--- src/rtl/multiplier_csa_26b_pkg.sv ---
// Width constants shared by the 26x26 carry-save multiplier and the memory-control
// top that feeds it from 52-bit words (upper half = a, lower half = b).
package multiplier_csa_26b_pkg;

   localparam int N      = 26;
   localparam int PW     = 2 * N;
   localparam int ADDR_W = 7;
   localparam int RA_W   = 5;
   localparam int CA_W   = 2;

   typedef logic [N-1:0]  operand_t;
   typedef logic [PW-1:0] product_t;

   // Split a memory word into multiplicand (upper half) and multiplier (lower half)
   function automatic operand_t word_hi(input product_t w);
      return w[PW-1:N];
   endfunction

   function automatic operand_t word_lo(input product_t w);
      return w[N-1:0];
   endfunction

endpackage

--- src/rtl/multiplier_csa_26b_full_adder.sv ---
// One-bit full adder cell used for every position of the carry-save array.
module full_adder
(
   input  logic x,
   input  logic y,
   input  logic cin,
   output logic s,
   output logic cout
);

   assign s    = x ^ y ^ cin;
   assign cout = (x & y) | (cin & (x ^ y));

endmodule

--- src/rtl/multiplier_csa_26b.sv ---
// Unsigned N x N array multiplier: AND partial products reduced by a carry-save
// full-adder array, one carry-propagate add, then a single output register.
module multiplier_csa_26b
   import multiplier_csa_26b_pkg::*;
#(
   parameter int N = multiplier_csa_26b_pkg::N
)
(
   output logic [2*N-1:0] out,
   input  logic [N-1:0]   a,
   input  logic [N-1:0]   b,
   input  logic           clk,
   input  logic           rstn
);

   localparam int PW = 2 * N;

   logic [PW-1:0] product_p0;

   // Each row keeps a redundant (sum, carry) pair; carries move one bit left
   // into the next row instead of rippling within the row.
   for (genvar r = 0; r < N; r++) begin : g_row
      logic [PW-1:0] pp;
      logic [PW-1:0] s;
      logic [PW-1:0] c;

      assign pp = PW'(a & {N{b[r]}}) << r;

      if (r == 0) begin : g_first
         assign s = pp;
         assign c = '0;
      end else begin : g_csa
         logic [PW:0] co;
         logic        unused_co_top;

         assign co[0] = 1'b0;
         for (genvar k = 0; k < PW; k++) begin : g_bit
            full_adder u_fa (
               .x    (g_row[r-1].s[k]),
               .y    (g_row[r-1].c[k]),
               .cin  (pp[k]),
               .s    (s[k]),
               .cout (co[k+1])
            );
         end
         assign c = co[PW-1:0];
         // The running sum never reaches 2**PW, so this carry is always zero.
         assign unused_co_top = co[PW];
      end
   end

   assign product_p0 = g_row[N-1].s + g_row[N-1].c;

   // ---- stage p0 -> output register ----
   always_ff @(posedge clk) begin
      if (!rstn) begin
         out <= '0;
      end else begin
         out <= product_p0;
      end
   end

endmodule

--- config.mk ---
export PLATFORM = ihp-sg13g2
export DESIGN_NAME = multiplier_csa_26b
export DESIGN_NICKNAME = d
export VERILOG_FILES = /design/src/rtl/multiplier_csa_26b_pkg.sv /design/src/rtl/multiplier_csa_26b_full_adder.sv /design/src/rtl/multiplier_csa_26b.sv
export SDC_FILE = /design/constraint.sdc
export NUM_CORES = 1
export LEC_CHECK = 0
export ABC_AREA = 1
export ABC_CLOCK_PERIOD_IN_PS = 19100
export BUFFER_PORTS_ARGS = -buffer_cell sg13g2_buf_4
export CAP_MARGIN = 0
export CORE_MARGIN = 30
export CORE_UTILIZATION = 33
export DETAILED_ROUTE_END_ITERATION = 12
export SETUP_SLACK_MARGIN = 0.5
export SLEW_MARGIN = 20
export SYNTH_ARGS = -nofsm -noshare
export SYNTH_HDL_FRONTEND = slang
export SYNTH_SLANG_ARGS = --single-unit
--- constraint.sdc ---
create_clock -name clk -period 19.1 [get_ports clk]
set_input_delay 3.82 -clock clk [delete_from_list [all_inputs] [get_ports clk]]
set_output_delay 3.82 -clock clk [all_outputs]
set_load 0.03 [all_outputs]
* Word level (Yosys, flattened, before mapping)
Index checks and enable logic that the tools add are counted.
Word-level totals: bits in registers 52, output and inout port bits 52, word-level logic and storage cells 4677
Operators by class: add/subtract/negate cells 1, bitwise logic cells 4675
Operators by type and width (number):
- $xor 1x1->1 | 1573
- $and 1x1->1 | 1549
- $or 1x1->1 | 900
- $and 26x26->26 | 26
- $xor 1x1->1 const B | 300
- $and 1x1->1 const A | 276
- $add 52x52->52 | 1
- $xor 1x1->1 const AB | 25
- $and 1x1->1 const AB | 24
- $and 1x1->1 const B | 1
- $xor 1x1->1 const A | 1

* Depth between registers and ports, before layout
Gate-level depths: netlist of run 1.
depth in word-level cells 75, gate-level depth with buffers 125, gate-level depth less buffers 124

* Cells and area by module
A second synthesis of run 1 with hierarchy kept.
Second synthesis, totals: cell total of the unflattened synthesis 16435, area, all modules 132563.7 um2
By module, submodules not included:
- full_adder | instances 1300, cells an instance 11, area each 88.9 um2, sequential area each 0.0 um2
- multiplier_csa_26b | instances 1, cells an instance 2135, area each 16986.4 um2, sequential area each 2547.4 um2

* Worst setup path before layout of run 1
OpenSTA, ideal clock, no wires.
path type input to register, start input b[1], end register out[51], data arrival time 11.629 ns, data required time 18.979 ns, setup slack 7.350 ns, cell stages on the path 83, path buffers 2, path through buf_16 -> buf_16 -> nand2_2 -> inv_2 -> nand2_1 -> xnor2_1 -> inv_2 -> nand3_1 -> a21oi_2 -> xnor2_1 -> a21oi_1 -> xnor2_1 -> xnor2_1 -> xnor2_1 -> nor2_2 -> nor2_2 -> xnor2_1 -> xnor2_1 -> [... 47 more ...] -> nand2_2 -> nand2_2 -> nand2_2 -> nand2_2 -> nand2_2 -> nand2_2 -> nand2_2 -> o21ai_1 -> nand2_2 -> nand2_2 -> nand2_2 -> nand2_2 -> nand2_2 -> nand2_2 -> nand2_2 -> nand2_2 -> nand3_1 -> a21oi_2
On the way: cells in the longest elaborated chain, start to end 75
RTL lines:
- start, declared | line multiplier_csa_26b.sv:11 | input logic [N-1:0] b,
- $and 26x26->26 (*) | line multiplier_csa_26b.sv:27 | assign pp = PW'(a & {N{b[r]}}) << r;
- $xor 1x1->1 or $and 1x1->1 (tied branches) | line multiplier_csa_26b_full_adder.sv:11, multiplier_csa_26b_full_adder.sv:12
- $xor 1x1->1 | line multiplier_csa_26b_full_adder.sv:11, multiplier_csa_26b_full_adder.sv:12
- $and 1x1->1 | line multiplier_csa_26b_full_adder.sv:12 | assign cout = (x & y) | (cin & (x ^ y));
- $or 1x1->1 | line multiplier_csa_26b_full_adder.sv:12
- $xor 1x1->1 | line multiplier_csa_26b_full_adder.sv:11, multiplier_csa_26b_full_adder.sv:12
- $and 1x1->1 | line multiplier_csa_26b_full_adder.sv:12
- $or 1x1->1 | line multiplier_csa_26b_full_adder.sv:12
- [... 59 more ...]
- $or 1x1->1 | line multiplier_csa_26b_full_adder.sv:12
- $xor 1x1->1 | line multiplier_csa_26b_full_adder.sv:11, multiplier_csa_26b_full_adder.sv:12
- $and 1x1->1 | line multiplier_csa_26b_full_adder.sv:12
- $or 1x1->1 | line multiplier_csa_26b_full_adder.sv:12
- $xor 1x1->1 | line multiplier_csa_26b_full_adder.sv:11, multiplier_csa_26b_full_adder.sv:12
- $and 1x1->1 | line multiplier_csa_26b_full_adder.sv:12
- $or 1x1->1 | line multiplier_csa_26b_full_adder.sv:12
- $add 52x52->52 (*) | line multiplier_csa_26b.sv:52 | assign product_p0 = g_row[N-1].s + g_row[N-1].c;
- end signal, assigned | line multiplier_csa_26b.sv:59 | out <= product_p0;
- end, declared | line multiplier_csa_26b.sv:9 | output logic [2*N-1:0] out,
Mark *: on every way between the ends. The rest lies on a longest branch, timed or not. A chain may end at the register's enable or synchronous reset.

* Final worst setup path of run 1
start input b[0], end register out[51]
Same word-level chain as after synthesis.

==> qor.txt, run 1 <==
Metal4 GRT Util - 0.08930%
IO Count - 106
Num CTS Buffers - 9
Metal3 Use GR - 8.516%
Largest cells by area after synthesis - nand2_1 18%, nand3_1 13%, xnor2_1 11%
Synth cell types - 33
CP required - 19,150 ps
Hold_buf cts - 0
CP Class - in -> reg
CP max stage delay - 270 ps
Fmax - 75.93 MHz
Tmin final - 13,170 ps
Worst-path fanout max - 8
Gr busiest metal - Metal2
Post-CTS sizing - 0
Max FFs per register - 52
Clock Sinks - 52
Most common cell on crit path - nand2_2
Area leader, netlist - nand2_1
Proportion of layout cells with a drive suffix above 1 - 17.40%
Post-synth top area share - 18.42%
Syn_area_per_cell - 9.784 um^2
Die extent in x - 500.2 um
Top Registers - out (52)
Worst slew margin - 86.29%
CTS tree - done
Via count - 35,460
Core Area - 192,800 um^2
Slowest stage cell on the critical path - buf_1
TNS Setup - 0 ps
Die Y - 500.2 um
Pin count of the biggest net entering global routing - 9
WL/cell - 17.05 um
PortBufs - 105
Diodes inserted - 0
H-tree depth - 3
Synth warn - 1
Worst Path Arrival - 13,220 ps
Hold Crit Start - a[0]
Clock-pin slew on the worst setup and hold paths - 20 ps
Dpl hpwl - 102.3 mm
Min-delay worst type - in -> reg
Post-Syn Area - 63,940 um^2
Clock tree buffer depth - 2
Via/cell ratio - 5.313
Critical path endpoint category - register
Post-CTS setup buffer count - 0
Max-fanout violation count - 0
Cell count after synthesis - 6,535
Max cap viols - 0
Hold worst-path end - out[0]
DRC violations left - 0
Final hold viol count - 0
CP startpoint kind - primary input
Area delta synth->final - -3.354%
Setup Viol. Count Final - 0
Die area - 250,200 um^2
Iter 0 DRT Violations - 1,654
RD Place Congestion - 0.4763
WL final - 113.8 mm
CTS root buf - buf_16
Tightest Pin Transition - 343.7 ps
Wire length of the first global-routing pass - 194.1 mm
Initial antenna violation count - 0
Status - finished clean
Final slew viol count - 0
1st-pass router iterations - 5
Initial core utilization - 33.17%
Nets@finish - 6,726
Metal2 usage - 15.77%
Rows - 116
GRT overflow - 0
Yosys reg bits - 52
Tapcell Cnt - 0
Unrepaired setup endpoints after global routing - no
Sequential area share after synthesis - 3.984%
Final ANT Viol Nets - 0
Number of fill cells - 13,600
Vias in the first global route - 33,810
Final worst path period share - 68.96%
Hold Crit Depth - 2
GRT Overall Usage - 5.916%
Biggest register - out
synth_stat cells (all sizes together):
cell and n:
xor2 154, nand2b 157, inv 1059, a21oi 502
tiehi 1, dfrbpq 52, buf 195, nor2 561
a21o 10, nor3 15, xnor2 503, and2 21
and3 1, nand4 13, nand2 2225, or2 6
nand3 882, nand3b 6, nor2b 97, o21ai 75
critical path: cells and delay by family:
kind	cells	cell delay [ps]
compound gates	15	2020
xor+xnor	6	820
buf+inv	14	1180
simple gates	71	5350
kinds of logic after synthesis:
family                 after synthesis  synth area share [%]
AND/OR/NAND/NOR                   3984                 52.85
other                                1               0.01135
flip-flops                          52                 3.984
buffers and inverters             1254                 18.49
AO/OA/AOI/OAI                      587                 9.756
XOR/XNOR                           657                 14.91
per-layer routing:
layer | share of wire [%] | wire, um | up-vias
Metal4 | 3.1 | 3472 | 0
Metal5 | 0 | 0 | -
Metal3 | 37 | 42640 | 678
Metal1 | - | - | 20260
Metal2 | 59 | 67690 | 14520
placed cells by master (no fill, tap or decap), types with 36 or more instances in the layout:
cell type | synthesis | routed
nand2b_1 | 121 | 121
nand2_2 | 602 | 602
inv_1 | 888 | 892
buf_1 | 47 | 165
nor2_2 | 62 | 62
nand2_1 | 1623 | 1623
a21oi_2 | 161 | 161
nand2b_2 | 36 | 36
nor2b_1 | 86 | 86
inv_2 | 149 | 149
nor2_1 | 499 | 499
nand3_1 | 882 | 882
a21oi_1 | 341 | 341
xnor2_1 | 503 | 503
buf_4 | 21 | 105
o21ai_1 | 75 | 75
dfrbpq_1 | 52 | 52
xor2_1 | 154 | 154
tiehi | 1 | 52
through the flow:
| step | util, % | instance area [um^2] | setup slack, ps | hold WS, ps | instances |
|---|---|---|---|---|---|
| 2_1_floorplan | - | 64310 | 7350 | 3998 | 6586 |
| 3_3_place_gp | 31.83 | 61360 | 6169 | 4035 | 6661 |
| 3_5_place_dp | 31.83 | 61360 | 5733 | 4030 | 6661 |
| 4_1_cts | 32.05 | 61790 | 5951 | 3783 | 6674 |
| 5_1_grt | 32.05 | 61790 | 4716 | 3816 | 6674 |
| 6_report | 32.05 | 61790 | 5930 | 3854 | 6674 |
area by class of cell:
type | instances | area (um^2) | share of cell area, %
repair buffers | 270 | 2722 | 4.404
tie cells | 52 | 377.4 | 0.6107
clock inverters | 4 | 21.77 | 0.03523
inverters | 1059 | 6154 | 9.959
multi-input cells | 5228 | 49560 | 80.21
flip-flops and latches | 52 | 2547 | 4.122
clock buffers | 9 | 408.2 | 0.6606
how the worst max path moves through the flow:
| stage | slack (ps) | from | endpoint | cells after the start |
|---|---|---|---|---|
| finish | 5930 | b[0] | out[51] | 106 |
| global route | 4720 | b[0] | out[50] | 102 |
| CTS | 5950 | b[0] | out[51] | 106 |
| detailed placement | 5730 | b[0] | out[51] | 106 |
| global placement | 6170 | b[0] | out[51] | 100 |
| floorplan | 7350 | b[1] | out[51] | 83 |
Power of run 1 is left out: the tool's default activity adds up to more than one toggle a clock period on the data nets, which glitch-free logic cannot reach.
==> run 2: changes to the inputs <==
--- a/config.mk
+++ b/config.mk
@@ -6,7 +6,7 @@
 export NUM_CORES = 1
 export LEC_CHECK = 0
 export ABC_AREA = 1
-export ABC_CLOCK_PERIOD_IN_PS = 19100
+export ABC_CLOCK_PERIOD_IN_PS = 11740
 export BUFFER_PORTS_ARGS = -buffer_cell sg13g2_buf_4
 export CAP_MARGIN = 0
 export CORE_MARGIN = 30
==> constraint.sdc (replaced) <==
create_clock -name clk -period 11.74 [get_ports clk]
set_input_delay 2.348 -clock clk [delete_from_list [all_inputs] [get_ports clk]]
set_output_delay 2.348 -clock clk [all_outputs]
set_load 0.03 [all_outputs]
==> run 2 against run 1 <==
  * Worst hold slack lost 1500 ps
  * Clock-buffer cell count did not move
  * Flip-flop and latch count did not move
  * Largest cell class unchanged
==> qor.txt, run 2 (synthesized netlist as in run 1, its figures left out) <==
Max-fanout violation count - 0 (unchanged)
RD Place Congestion - 0.4759 (about the same)
CP startpoint kind - primary input
WL/cell - 17.04 um (about the same)
Pin count of the biggest net entering global routing - 9 (unchanged)
Clock Sinks - 52 (unchanged)
Worst Path Arrival - 11,160 ps (-2060 ps)
CP required - 11,800 ps (-7350 ps)
Biggest register - out
Sequential cell area - 2547 um^2 (unchanged)
Tmin final - 11,090 ps
Commonest cells after routing, fill and taps aside - 1,557 x nand2_1, 890 x inv_1, 882 x nand3_1, 668 x nand2_2, 503 x xnor2_1
Top Registers - out (52)
Initial antenna violation count - 0 (unchanged)
Critical path endpoint category - register
Tapcell Cnt - 0 (unchanged)
Die area - 250,200 um^2 (unchanged)
Final slew viol count - 0 (unchanged)
Die Y - 500.2 um (unchanged)
Slowest stage cell on the critical path - xnor2_1
WL Metal3 - 43.50 mm (+2.0%)
Min-delay worst type - in -> reg
WL final - 116.9 mm (+2.8%)
Core Area - 192,800 um^2 (unchanged)
Multi-input gate area - 50,260 um^2 (+1.4%)
Fmax - 90.15 MHz
CTS tree - done
Most common cell on crit path - xnor2_1
GRT Overall Usage - 5.844% (-0.071 points)
DRC violations left - 0 (unchanged)
1st-pass router iterations - 5 (unchanged)
CTS root buf - buf_16
Max FFs per register - 52 (unchanged)
Unrepaired setup endpoints after global routing - yes
Num CTS Buffers - 9 (unchanged)
PortBufs - 105 (unchanged)
Max cap viols - 0 (unchanged)
Status - finished clean
Final worst path period share - 94.48%
Via count - 36,640 (+3.3%)
Clock tree buffer depth - 2 (unchanged)
Clock-pin slew on the worst setup and hold paths - 20 ps (about the same)
IO Count - 106 (unchanged)
Vias in the first global route - 33,310 (-1.5%)
Final ANT Viol Nets - 0 (unchanged)
Initial core utilization - 33.17% (unchanged)
Metal4 routed WL - 4.206 mm (+21%)
Area delta synth->final - 0.2157%
Worst-path fanout max - 7 (-1)
Wire length of the first global-routing pass - 191.6 mm (-1.3%)
Post-route Metal2 wirelength - 69.24 mm (+2.3%)
Dpl hpwl - 102.4 mm (+0.16%)
Util after Layout - 33.24% (+1.2 points)
Final hold viol count - 0 (unchanged)
Number of fill cells - 13,340 (-1.9%)
Via/cell ratio - 5.339 (+0.49%)
H-tree depth - 3 (unchanged)
Setup Viol. Count Final - 0 (unchanged)
GRT overflow - 0 (unchanged)
Nets@finish - 6,914 (+2.8%)
CP max stage delay - 200 ps (-70 ps)
Most common cell after layout, fill and taps aside - nand2_1
Diodes inserted - 0 (unchanged)
Hold_buf cts - 0 (unchanged)
Iter 0 DRT Violations - 1,622 (-1.9%)
CP Class - in -> reg
Tightest Pin Transition - 320.4 ps (-23.29 ps)
Worst slew margin - 87.22% (+0.93 points)
Rows - 116 (unchanged)
Proportion of layout cells with a drive suffix above 1 - 19.63% (+2.2 points)
Die extent in x - 500.2 um (unchanged)
run 2: path summary, 6_finish.rpt:
| check | startpoint | slack [ps] | cells past startpoint | end |
|---|---|---|---|---|
| min | a[0] | 2370 | 2 | out[0] |
| max | b[1] | 650 | 89 | out[50] |
run 2: cell type report:
type	count	share of cell area [%]
clock inverters	4	0.03398
multi-input cells	5228	78.43
repair buffers	458	6.725
inverters	1059	9.610
flip-flops and latches	52	3.976
tie cells	52	0.5890
clock buffers	9	0.6371
run 2: repair_timing:
action / CTS / global route
endpoints found under the setup margin: 9 / 19
endpoints found under the hold margin: 0 / 0
resized for setup: 14 / 176
pin swaps: 18 / 285
setup buffers: 12 / 170
cloned: 0 / 0
run 2: routing by layer:
| metal | up-vias | global-route usage (%) | share of wire, % |
|---|---|---|---|
| Metal2 | 15140 | 15.61 | 59 |
| Metal5 | - | 0 | 0.0077 |
| Metal1 | 20650 | - | - |
| Metal3 | 851 | 8.439 | 37 |
| Metal4 | 2 | 0.02977 | 3.6 |
run 2: per-stage QoR:
step / hold WS [ps] / instances / TNS (ps) / worst slack [ps] / area [um^2]
4_1_cts: 2311 / 6692 / 0 / 500.7 / 61990
2_1_floorplan: 2526 / 6586 / 0 / 1462 / 64310
5_1_grt: 2334 / 6862 / -840.0 / -159.8 / 64080
3_5_place_dp: 2560 / 6667 / -136.9 / -72.28 / 61410
3_3_place_gp: 2561 / 6667 / 0 / 430.5 / 61410
6_report: 2372 / 6862 / 0 / 647.5 / 64080
run 2: critical path: cells and delay by family:
family,cells,cell delay [ps]
XOR/XNOR,34,4960
AND/OR/NAND/NOR,37,2380
buffers and inverters,13,990
AO/OA/AOI/OAI,5,460
Power of run 2 is left out for the same reason.
